--- src/rtl/uart_rx.sv ---
// uart_rx: 8N1 UART receiver, mid-bit sampling, sticky ready/overrun/frame-error flags
module uart_rx #(
   parameter int unsigned CLKS_PER_BIT = 434,
   parameter int unsigned HALF_BIT     = CLKS_PER_BIT / 2
) (
   input  logic       clk,
   input  logic       rst,
   input  logic       rxd,
   input  logic       rx_clear,
   output logic [7:0] rx_data,
   output logic       rx_ready,
   output logic       rx_busy,
   output logic       rx_overrun,
   output logic       rx_frame_err
);

   typedef enum logic [2:0] {IDLE, START, DATA, STOP, BRK} state_t;

   localparam logic [15:0] BIT_END  = 16'(CLKS_PER_BIT - 1);
   localparam logic [15:0] HALF_END = 16'(HALF_BIT - 1);

   state_t      state_q, state_d;
   logic [15:0] cnt_q, cnt_d;
   logic [2:0]  bit_q, bit_d;
   logic [7:0]  shift_q, shift_d;
   logic [7:0]  data_q, data_d;
   logic        ready_q, ready_d;
   logic        ovr_q, ovr_d;
   logic        ferr_q, ferr_d;
   logic        s1_q, s1_d;
   logic        s2_q, s2_d;

   assign rx_data      = data_q;
   assign rx_ready     = ready_q;
   assign rx_overrun   = ovr_q;
   assign rx_frame_err = ferr_q;
   assign rx_busy      = (state_q != IDLE);

   // next-state: framing FSM, baud counter, shifter and sticky flags
   always_comb begin
      s1_d    = rxd;
      s2_d    = s1_q;
      state_d = state_q;
      cnt_d   = cnt_q + 16'd1;
      bit_d   = bit_q;
      shift_d = shift_q;
      data_d  = data_q;
      ready_d = ready_q & ~rx_clear;
      ovr_d   = ovr_q & ~rx_clear;
      ferr_d  = ferr_q & ~rx_clear;
      case (state_q)
         IDLE: begin
            cnt_d   = 16'd0;
            state_d = s2_q ? IDLE : START;
         end
         START: begin
            if (cnt_q == HALF_END) begin
               cnt_d   = 16'd0;
               bit_d   = 3'd0;
               state_d = s2_q ? IDLE : DATA;
            end
         end
         DATA: begin
            if (cnt_q == BIT_END) begin
               cnt_d   = 16'd0;
               shift_d = {s2_q, shift_q[7:1]};
               bit_d   = bit_q + 3'd1;
               state_d = (bit_q == 3'd7) ? STOP : DATA;
            end
         end
         STOP: begin
            if (cnt_q == BIT_END) begin
               cnt_d = 16'd0;
               if (s2_q) begin
                  // a delivery beats a coincident clear; overrun only if the old byte was never consumed
                  data_d  = shift_q;
                  ready_d = 1'b1;
                  ovr_d   = ovr_d | (ready_q & ~rx_clear);
                  state_d = IDLE;
               end else begin
                  ferr_d  = 1'b1;
                  state_d = BRK;
               end
            end
         end
         default: begin
            // held-low line: wait for it to return high before hunting for a new start bit
            cnt_d   = 16'd0;
            state_d = s2_q ? IDLE : BRK;
         end
      endcase
   end

   // state registers with synchronous reset; synchroniser resets to the idle level
   always_ff @(posedge clk) begin
      if (rst) begin
         state_q <= IDLE;
         cnt_q   <= 16'd0;
         bit_q   <= 3'd0;
         shift_q <= 8'h00;
         data_q  <= 8'h00;
         ready_q <= 1'b0;
         ovr_q   <= 1'b0;
         ferr_q  <= 1'b0;
         s1_q    <= 1'b1;
         s2_q    <= 1'b1;
      end else begin
         state_q <= state_d;
         cnt_q   <= cnt_d;
         bit_q   <= bit_d;
         shift_q <= shift_d;
         data_q  <= data_d;
         ready_q <= ready_d;
         ovr_q   <= ovr_d;
         ferr_q  <= ferr_d;
         s1_q    <= s1_d;
         s2_q    <= s2_d;
      end
   end

endmodule

--- config.mk ---
export PLATFORM = ihp-sg13g2
export DESIGN_NAME = uart_rx
export DESIGN_NICKNAME = d
export VERILOG_FILES = /design/src/rtl/uart_rx.sv
export SDC_FILE = /design/constraint.sdc
export NUM_CORES = 1
export LEC_CHECK = 0
export ABC_AREA = 0
export BUFFER_PORTS_ARGS = -buffer_cell sg13g2_buf_2
export CAP_MARGIN = 15
export CORE_MARGIN = 20
export CORE_UTILIZATION = 57
export CTS_CLUSTER_DIAMETER = 200
export DETAILED_ROUTE_END_ITERATION = 12
export PLACE_DENSITY_LB_ADDON = 0.15
export SYNTH_ARGS = -nofsm -noshare
export SYNTH_HDL_FRONTEND = slang
export SYNTH_SLANG_ARGS = --single-unit
--- constraint.sdc ---
create_clock -name clk -period 2.9 [get_ports clk]
set_clock_uncertainty 0.15 [all_clocks]
set_input_delay 0.435 -clock clk [delete_from_list [all_inputs] [get_ports clk]]
set_output_delay 0.435 -clock clk [all_outputs]
set_load 0.005 [all_outputs]
After elaboration in Yosys (flattened, before gate mapping). Index checks and enable logic that the tools add are counted. W data, S select, Z words.

Flip-flop bits (word level): 43. Output and inout bits: 12.

$add $sub $neg: 2. Equal/unequal tests: 9. Mux-type cells: 23. Bitwise operators: 5. Reduce and logical (&&, ||, !) cells: 8.

Operators by type and width (count): $mux W16 (2); $pmux W16 S2 (1); $mux W3 (6); $add A16 B1 Y16 const B (1); $eq A16 B8 Y1 const B (1); $eq A16 B9 Y1 const B (1); $pmux W3 S4 (1); $mux W1 (11); $reduce_and A3 Y1 (3); $eq A3 B2 Y1 const B (2); $ne A2 B2 Y1 const B (3); $pmux W3 S2 (1); $add A3 B1 Y3 const B (1); $and A1 B1 Y1 (3); $eq A3 B1 Y1 const B (1); $eq A3 B3 Y1 const B (1); $logic_not A3 Y1 (1); $reduce_bool A3 Y1 (1); $mux W2 (1); $reduce_and A2 Y1 (1); $reduce_bool A2 Y1 (1); $reduce_or A2 Y1 (1); $not A1 Y1 (1); $or A1 B1 Y1 (1).

Longest topological paths before layout. Gate-level depths: netlist of the first run.

Depth in word-level cells: 6. Mapped depth: 7. Mapped depth without buffers: 5.

Worst setup path after synthesis of the first run. OpenSTA, ideal clock, no wires.

Path type: input -> register. Start point: input port rst. End point: register cnt_q[4]. Library setup time: 131 ps. Arrival time: 990 ps. Path slack: 1629 ps. Cell stages on the path: 5. Path buffers: 2. Cell sequence: buf_1 -> or2_1 -> or2_1 -> buf_1 -> nor3_1.

RTL lines: start: declaration (RTL line 7) `input logic rst,`; end signal: assignment (RTL line 109) `cnt_q <= cnt_d;`; end: declaration (RTL line 23) `logic [15:0] cnt_q, cnt_d;`.

Worst setup path after layout of the first run.
Start point: register cnt_q[9]. End point: register shift_q[5].

Longest elaborated chain between the ends: 2.

Ends and longest elaborated chain: $eq A16 B9 Y1 (RTL line 64) `if (cnt_q == BIT_END) begin`; $reduce_and A2 Y1 (no source line); end signal: assignment (RTL line 111) `shift_q <= shift_d;`; end: declaration (RTL line 25) `logic [7:0] shift_q, shift_d;`.

Every way passes these cells. A chain may end at the register's enable or synchronous reset.

==> summary.txt, run 1 <==
Clock tree
  • Clk slew on worst S/H paths: ~0.05 ns
  • CTS tree: built
  • Clock buffer depth: 2
  • Post-CTS Setup Bufs: 0
  • Clock Sinks: between 40 and 50
  • Num CTS Buffers: 9
  • Htree depth: 3
  • CTS Root Cell: buf_4
  • Worst skew pair latency: 0.22 ns
  • # hold bufs at CTS: 0
  • Quantity of gates resized following cts: 0

Floorplan
  • Die W: 121.4 um
  • Tapcell count: 0
  • Core Area: 0.006133 mm^2
  • Die height: ~120 um
  • Initial Util: about three fifths
  • Total die area: 0.01474 mm^2
  • Num ports: 16
  • # rows: 20

Global route
  • GRT Total Usage: approximately 5.3%
  • Largest net degree at the start of global routing: 9
  • Grt total ovfl: 0
  • Antenna violations before repair: 0
  • First-pass GRT wire length: around 8400 um
  • Number of global-route vias before repair: about 1.5k

Worst setup path
  • Slowest cell on crit path: dfrbpq_1
  • Setup CP Type: reg2reg
  • Most common cell on crit path: buf_1
  • Worst Path Required: between 2 and 3 ns
  • Worst path cell trace: nor3_1, and4_1, buf_1, nand3_1, buf_1, mux2_1, nor2b_1
  • Slowest stage delay, CP: about 0.22 ns
  • Critical path peak fanout: 7
  • Crit end category: register
  • Crit start category: register
  • Crit path arrival time: 1.57 ns

Place
  • # port buffers: 15
  • Hpwl dp: 4041 um
  • Placer Congestion: 0.4735
  • Placed Area: roughly 0.0042 mm^2

Yosys
  • Leading cell type by number of instances after synthesis: dfrbpq_1
  • Post-synthesis sequential area ratio: 55.74%
  • Synth warn: 1
  • Post-synth cell types: 30
  • Area leader, netlist: dfrbpq_1
  • Number of synthesized register bits: 43
  • Share of the synthesized area in the top cell type: a little under three fifths
  • Commonest cells post-synth: 43 x dfrbpq_1, 27 x nand2_1, 22 x nor2_1
  • Cell Area, Synth: 0.003779 mm^2
  • Synth top area cells: dfrbpq_1 56%, nand2_1 5.2%, nor2_1 4.2%, mux2_1 3.8%, xnor2_1 3.5%
  • Post-Syn Area per Cell: 18.08 um^2
  • Top_reg_cell synth: dfrbpq_1
  • Syn Inst Count: between 200 and 250

STA
  • Final Max Slew Viols: 0
  • Max-fanout violation count: 0
  • Minimum clock period: between 1.5 and 2 ns
  • # setup viols final: 0
  • RSZ-0062 raised after global routing: no
  • Slew HR: between 90% and 100%
  • Worst-Margin Slew: about 0.20 ns
  • Final worst-path cycle share: a little under three fifths
  • F_max: a little over 0.6 GHz
  • Worst Hold Margin: 0.1387 ns
  • Final Hold Vio Count: 0
  • Post-route setup TNS: 0 ns

Detailed routing
  • Pre-antenna DRT Iters: 4
  • Remaining DRCs: 0
  • Detail Route Antenna Nets: 0
  • Final wirelength: around 5100 um
  • Vias per std cell: roughly 5.1
  • Via count: around 1.4k
  • DR WL/cell: about 18 um
  • Drt initial violations: between 50 and 60

Layout
  • Core Util, Final: just over 70%
  • Area of the multi-input gates: between 0.0015 and 0.002 mm^2
  • Antenna cells: 0
  • Area grow syn2layout: 14.50%
  • Final instance area: ~0.0043 mm^2
  • Fillers: 297
  • Final net count: 280
  • Storage cell area: approximately 0.0021 mm^2
  • Share of cells above drive strength 1: under 10%

Flow run
  • Number of max-cap violations: 0

Power
  • Power per cell area: ~250 mW/mm^2
  • Leakage power: ~130 nW
  • Peak supply drop: 1.270 mV

Status
  • Status: completed

Hold path
  • Worst hold path class: reg2reg
[flip-flops by register name, summed over array words and instances, names as in the netlist]
| name | count |
|---|---|
| s2_q | 1 |
| shift_q | 8 |
| rx_data | 8 |
| rx_frame_err | 1 |
| s1_q | 1 |
| bit_q | 3 |
| cnt_q | 16 |
| rx_ready | 1 |
| state_q | 3 |
| rx_overrun | 1 |
[critical path: cells and delay by family (launching register included)]
family / cells / cell delay, ns
buffers and inverters: 2 / 0.35
muxes: 1 / 0.16
and+or+nand+nor: 4 / 0.60
DFF: 1 / 0.22
[final timing paths]
kind / startpoint / end / slack, ns / depth (start not counted)
max: cnt_q[9]$_SDFF_PP0_ / shift_q[5]$_SDFFE_PP0P_ / 1.29 / 7
min: rx_overrun$_SDFF_PP0_ / rx_overrun$_SDFF_PP0_ / 0.14 / 2
max reg2reg: cnt_q[9]$_SDFF_PP0_ / shift_q[5]$_SDFFE_PP0P_ / 1.29 / 7
min reg2reg: rx_overrun$_SDFF_PP0_ / rx_overrun$_SDFF_PP0_ / 0.14 / 2
[cell families after synthesis]
kind of cell	Yosys count	share of synthesized area, %
compound gates	21	5.472
xor+xnor	18	6.913
buf+inv	17	4.129
flops	43	55.74
mux	8	3.841
other cells	1	0.1920
simple gates	101	23.72
[area by class of cell]
cell class / instances / area share, %
inverter: 6 / 0.7547
tie: 43 / 7.212
sequential: 43 / 48.68
multi-input combinational: 148 / 34.88
timing repair buffer: 25 / 4.822
clock buffer: 9 / 3.019
clock inverter: 5 / 0.6289
[stage by stage]
| step | std cells | power [W] | worst slack, ns |
|---|---|---|---|
| 5_1_grt | 279 | 0.001105 | 1.162 |
| 4_1_cts | 279 | 0.001076 | 1.263 |
| 6_report | 279 | 0.001071 | 1.286 |
| 3_3_place_gp | 265 | 0.0008334 | 1.340 |
| 2_1_floorplan | 251 | 0.0008274 | 1.629 |
| 3_5_place_dp | 265 | 0.0008335 | 1.281 |
[placed cells by master, fill, tap and decap left out, types with 2 or more instances in the layout]
cell and count:
dfrbpq_1 43, tiehi 43, nand2_1 27, nor2_1 22, buf_2 15, a21oi_1 14, nor2b_1 12, inv_1 11
buf_1 10, xor2_1 9, xnor2_1 9, buf_4 9, mux2_1 8, and2_1 7, and4_1 5, nand4_1 5
nand2b_1 4, nor3_1 4, or2_1 4, nand3_1 4, and3_1 3, o21ai_1 3, a221oi_1 2
[power breakdown]
part           internal, W  switching [W]
clock             0.000119       0.000127
combinational   0.00000591      0.0000165
sequential        0.000800     0.00000177
total             0.000925       0.000146
[metal layers]
layer	up-vias	GRT usage, %	wire, um
Metal1	824	-	-
Metal2	597	12.76	2643
Metal4	0	0	35
Metal5	-	0	0
Metal3	11	8.799	2446
Note: power is estimated with default switching activity, not from simulation.
==> run 2, diff against run 1 <==
Settings changed: CORE_UTILIZATION 57 to 53.
Clock period 2.9 ns to 1.48 ns, I/O delays scaled along.
==> run 2 against run 1 <==
  * Routed wire length up 13%
  * Total power grew 98%
  * Critical path depth down 1
  * Final cell count rose by 2.5%
  * Clock power grew 100%
  * Fmax increased by 17%
  * First-iteration DRC count up 44%
  * Global-route usage grew 0.33 points
  * Hold slack better by 0.0048 ns
  * Combinational power up 120%
  * Largest power group unchanged
==> summary.txt, run 2 (synthesized netlist as in run 1, its figures left out) <==
Layout
  • Area of the multi-input gates: 0.001515 mm^2 (+0.36%)
  • Max reg flops: 16 (unchanged)
  • Storage cell area: 0.002107 mm^2 (unchanged)
  • Core Util, Final: 66.39% (-4.2 points)
  • Area grow syn2layout: 17.14%
  • Antenna cells: 0 (unchanged)
  • Largest Register: cnt_q
  • Final net count: 287 (+2.5%)
  • Most frequent cells in the layout: 43 x dfrbpq_1, 43 x tiehi, 27 x nand2_1
  • Final instance area: 0.004427 mm^2 (+2.3%)
  • Share of cells above drive strength 1: 10.14% (+1.2 points)
  • Fillers: 352 (+19%)

Detailed routing
  • Pre-antenna DRT Iters: 4 (unchanged)
  • Remaining DRCs: 0 (unchanged)
  • Detail Route Antenna Nets: 0 (unchanged)
  • Drt initial violations: 78 (+44%)
  • Final wirelength: 5779 um (+13%)
  • Vias per std cell: 5.266 (+2.6%)
  • Via count: 1506 (+5.2%)
  • DR WL/cell: 20.21 um (+10%)

Global route
  • Grt total ovfl: 0 (unchanged)
  • GRT Total Usage: 5.601% (+0.33 points)
  • Largest net degree at the start of global routing: 9 (unchanged)
  • Number of global-route vias before repair: 1670 (+13%)
  • Antenna violations before repair: 0 (unchanged)
  • First-pass GRT wire length: 9691 um (+15%)

Power
  • Net Sw Frac: 14.30% (+0.70 points)
  • Sw power: 0.0003030 W (+110%)
  • Power per cell area: 478.8 mW/mm^2 (+93%)
  • Peak supply drop: 2.001 mV (+57%)
  • Leakage power: 153.4 nW (+18%)
  • Reg power frac: 74.1% (-0.8 points)
  • Comb power frac: 2.4% (+0.3 points)
  • Internal Pwr Total: 0.001817 W (+96%)
  • Clk pwr share: 23.5% (+0.5 points)

Floorplan
  • Num ports: 16 (unchanged)
  • # rows: 21 (+5.0%)
  • Core Area: 0.006668 mm^2 (+8.7%)
  • Die height: 124.4 um (+2.5%)
  • Tapcell count: 0 (unchanged)
  • Die W: 124.4 um (+2.5%)
  • Initial Util: 56.68% (-4.9 points)
  • Total die area: 0.01549 mm^2 (+5.0%)

Clock tree
  • Num CTS Buffers: 9 (unchanged)
  • Clock Sinks: 43 (unchanged)
  • Clock buffer depth: 2 (unchanged)
  • Worst skew pair latency: 0.23 ns (about the same)
  • Clk slew on worst S/H paths: 0.05 ns (about the same)
  • CTS tree: built
  • Htree depth: 3 (unchanged)
  • CTS Root Cell: buf_4

Place
  • Hpwl dp: 4504 um (+11%)
  • Placer Congestion: 0.4840 (+2.2%)
  • # port buffers: 15 (unchanged)
  • Placed Area: 0.004202 mm^2 (+0.78%)

Worst setup path
  • Crit end category: register
  • Setup crit start: cnt_q[9]$_SDFF_PP0_
  • Critical path peak fanout: 6 (-1)
  • Worst Path Required: 1.44 ns (-1.41 ns)
  • Crit start category: register
  • Setup CP Type: reg2reg
  • Worst path cell trace: nor3_1, and4_1, buf_2, a21oi_1, o21ai_1, nor2_1
  • Crit path arrival time: 1.35 ns (-0.22 ns)
  • Slowest stage delay, CP: 0.23 ns (about the same)
  • Crit Reg-Reg Startpoint: cnt_q[9]$_SDFF_PP0_
  • Slowest cell on crit path: dfrbpq_1

STA
  • Max-fanout violation count: 0 (unchanged)
  • F_max: 0.7219 GHz (+17%)
  • # setup viols final: 0 (unchanged)
  • Minimum clock period: 1.385 ns (-0.2290 ns)
  • Final worst-path cycle share: 93.60% (+38 points)
  • Slew HR: 91.43% (-0.71 points)
  • RSZ-0062 raised after global routing: yes
  • Worst-Margin Slew: 0.2149 ns (+0.01790 ns)
  • Final Hold Vio Count: 0 (unchanged)
  • Final Max Slew Viols: 0 (unchanged)

Flow run
  • Number of max-cap violations: 0 (unchanged)

Hold path
  • Worst hold path class: reg2reg
  • Worst min-delay path startpoint: s1_q$_SDFF_PP1_

Status
  • Status: completed
run 2: what timing repair did:
action | in CTS | in global routing
pin swaps | 0 | 1
hold buffers | 2 | 1
endpoints found under the setup margin | 1 | 11
hold endpoints to repair | 2 | 1
setup buffers | 0 | 0
resized for setup | 1 | 3
run 2: area by class of cell:
type                       count  share of cell area [%]
timing repair buffer          32                   6.844
tie                           43                   7.049
multi-input combinational    148                   34.22
sequential                    43                   47.58
clock inverter                 5                  0.6148
inverter                       6                  0.7377
clock buffer                   9                   2.951
run 2: final timing paths:
kind              cells after the start  slack (ns)             endpoint
setup / recovery                      6        0.09  cnt_q[6]$_SDFF_PP0_
hold / removal                        1        0.14      s2_q$_SDFF_PP1_
setup reg to reg                      6        0.09  cnt_q[6]$_SDFF_PP0_
hold reg to reg                       1        0.14      s2_q$_SDFF_PP1_
run 2: power by group through the flow:
stage	clock (W)	sequential, W	combinational [W]
global placement	0	0.00159	0.0000417
global route	0.000559	0.00157	0.0000574
floorplan	0	0.00159	0.0000309
finish	0.000499	0.00157	0.0000503
detailed placement	0	0.00159	0.0000428
CTS	0.000512	0.00157	0.0000466
run 2: worst max-delay path, delay by kind of cell, from the launching register on:
family	cells	cell delay, ns
AOI/OAI and AO/OA	2	0.34
buffers and inverters	1	0.13
DFF	1	0.23
and+or+nand+nor	3	0.43
run 2: layer usage:
layer	up-vias	wire [um]	global-route usage [%]
Metal1	835	-	-
Metal2	663	3084	13.40
Metal3	8	2662	9.470
Metal4	0	31	0
Metal5	-	0	0
run 2: through the flow:
step                setup slack [ns]  setup TNS, ns  hold slack (ns)  cells  total power (W)
floorplan                     0.2510              0           0.1165    251         0.001621
CTS                          0.04894              0        0.0003976    285         0.002129
global route               -0.008009      -0.008009           0.1672    286         0.002185
global placement             0.05531              0           0.1197    269         0.001633
detailed placement         0.0003876              0           0.1305    269         0.001634
finish                       0.09478              0           0.1435    286         0.002120
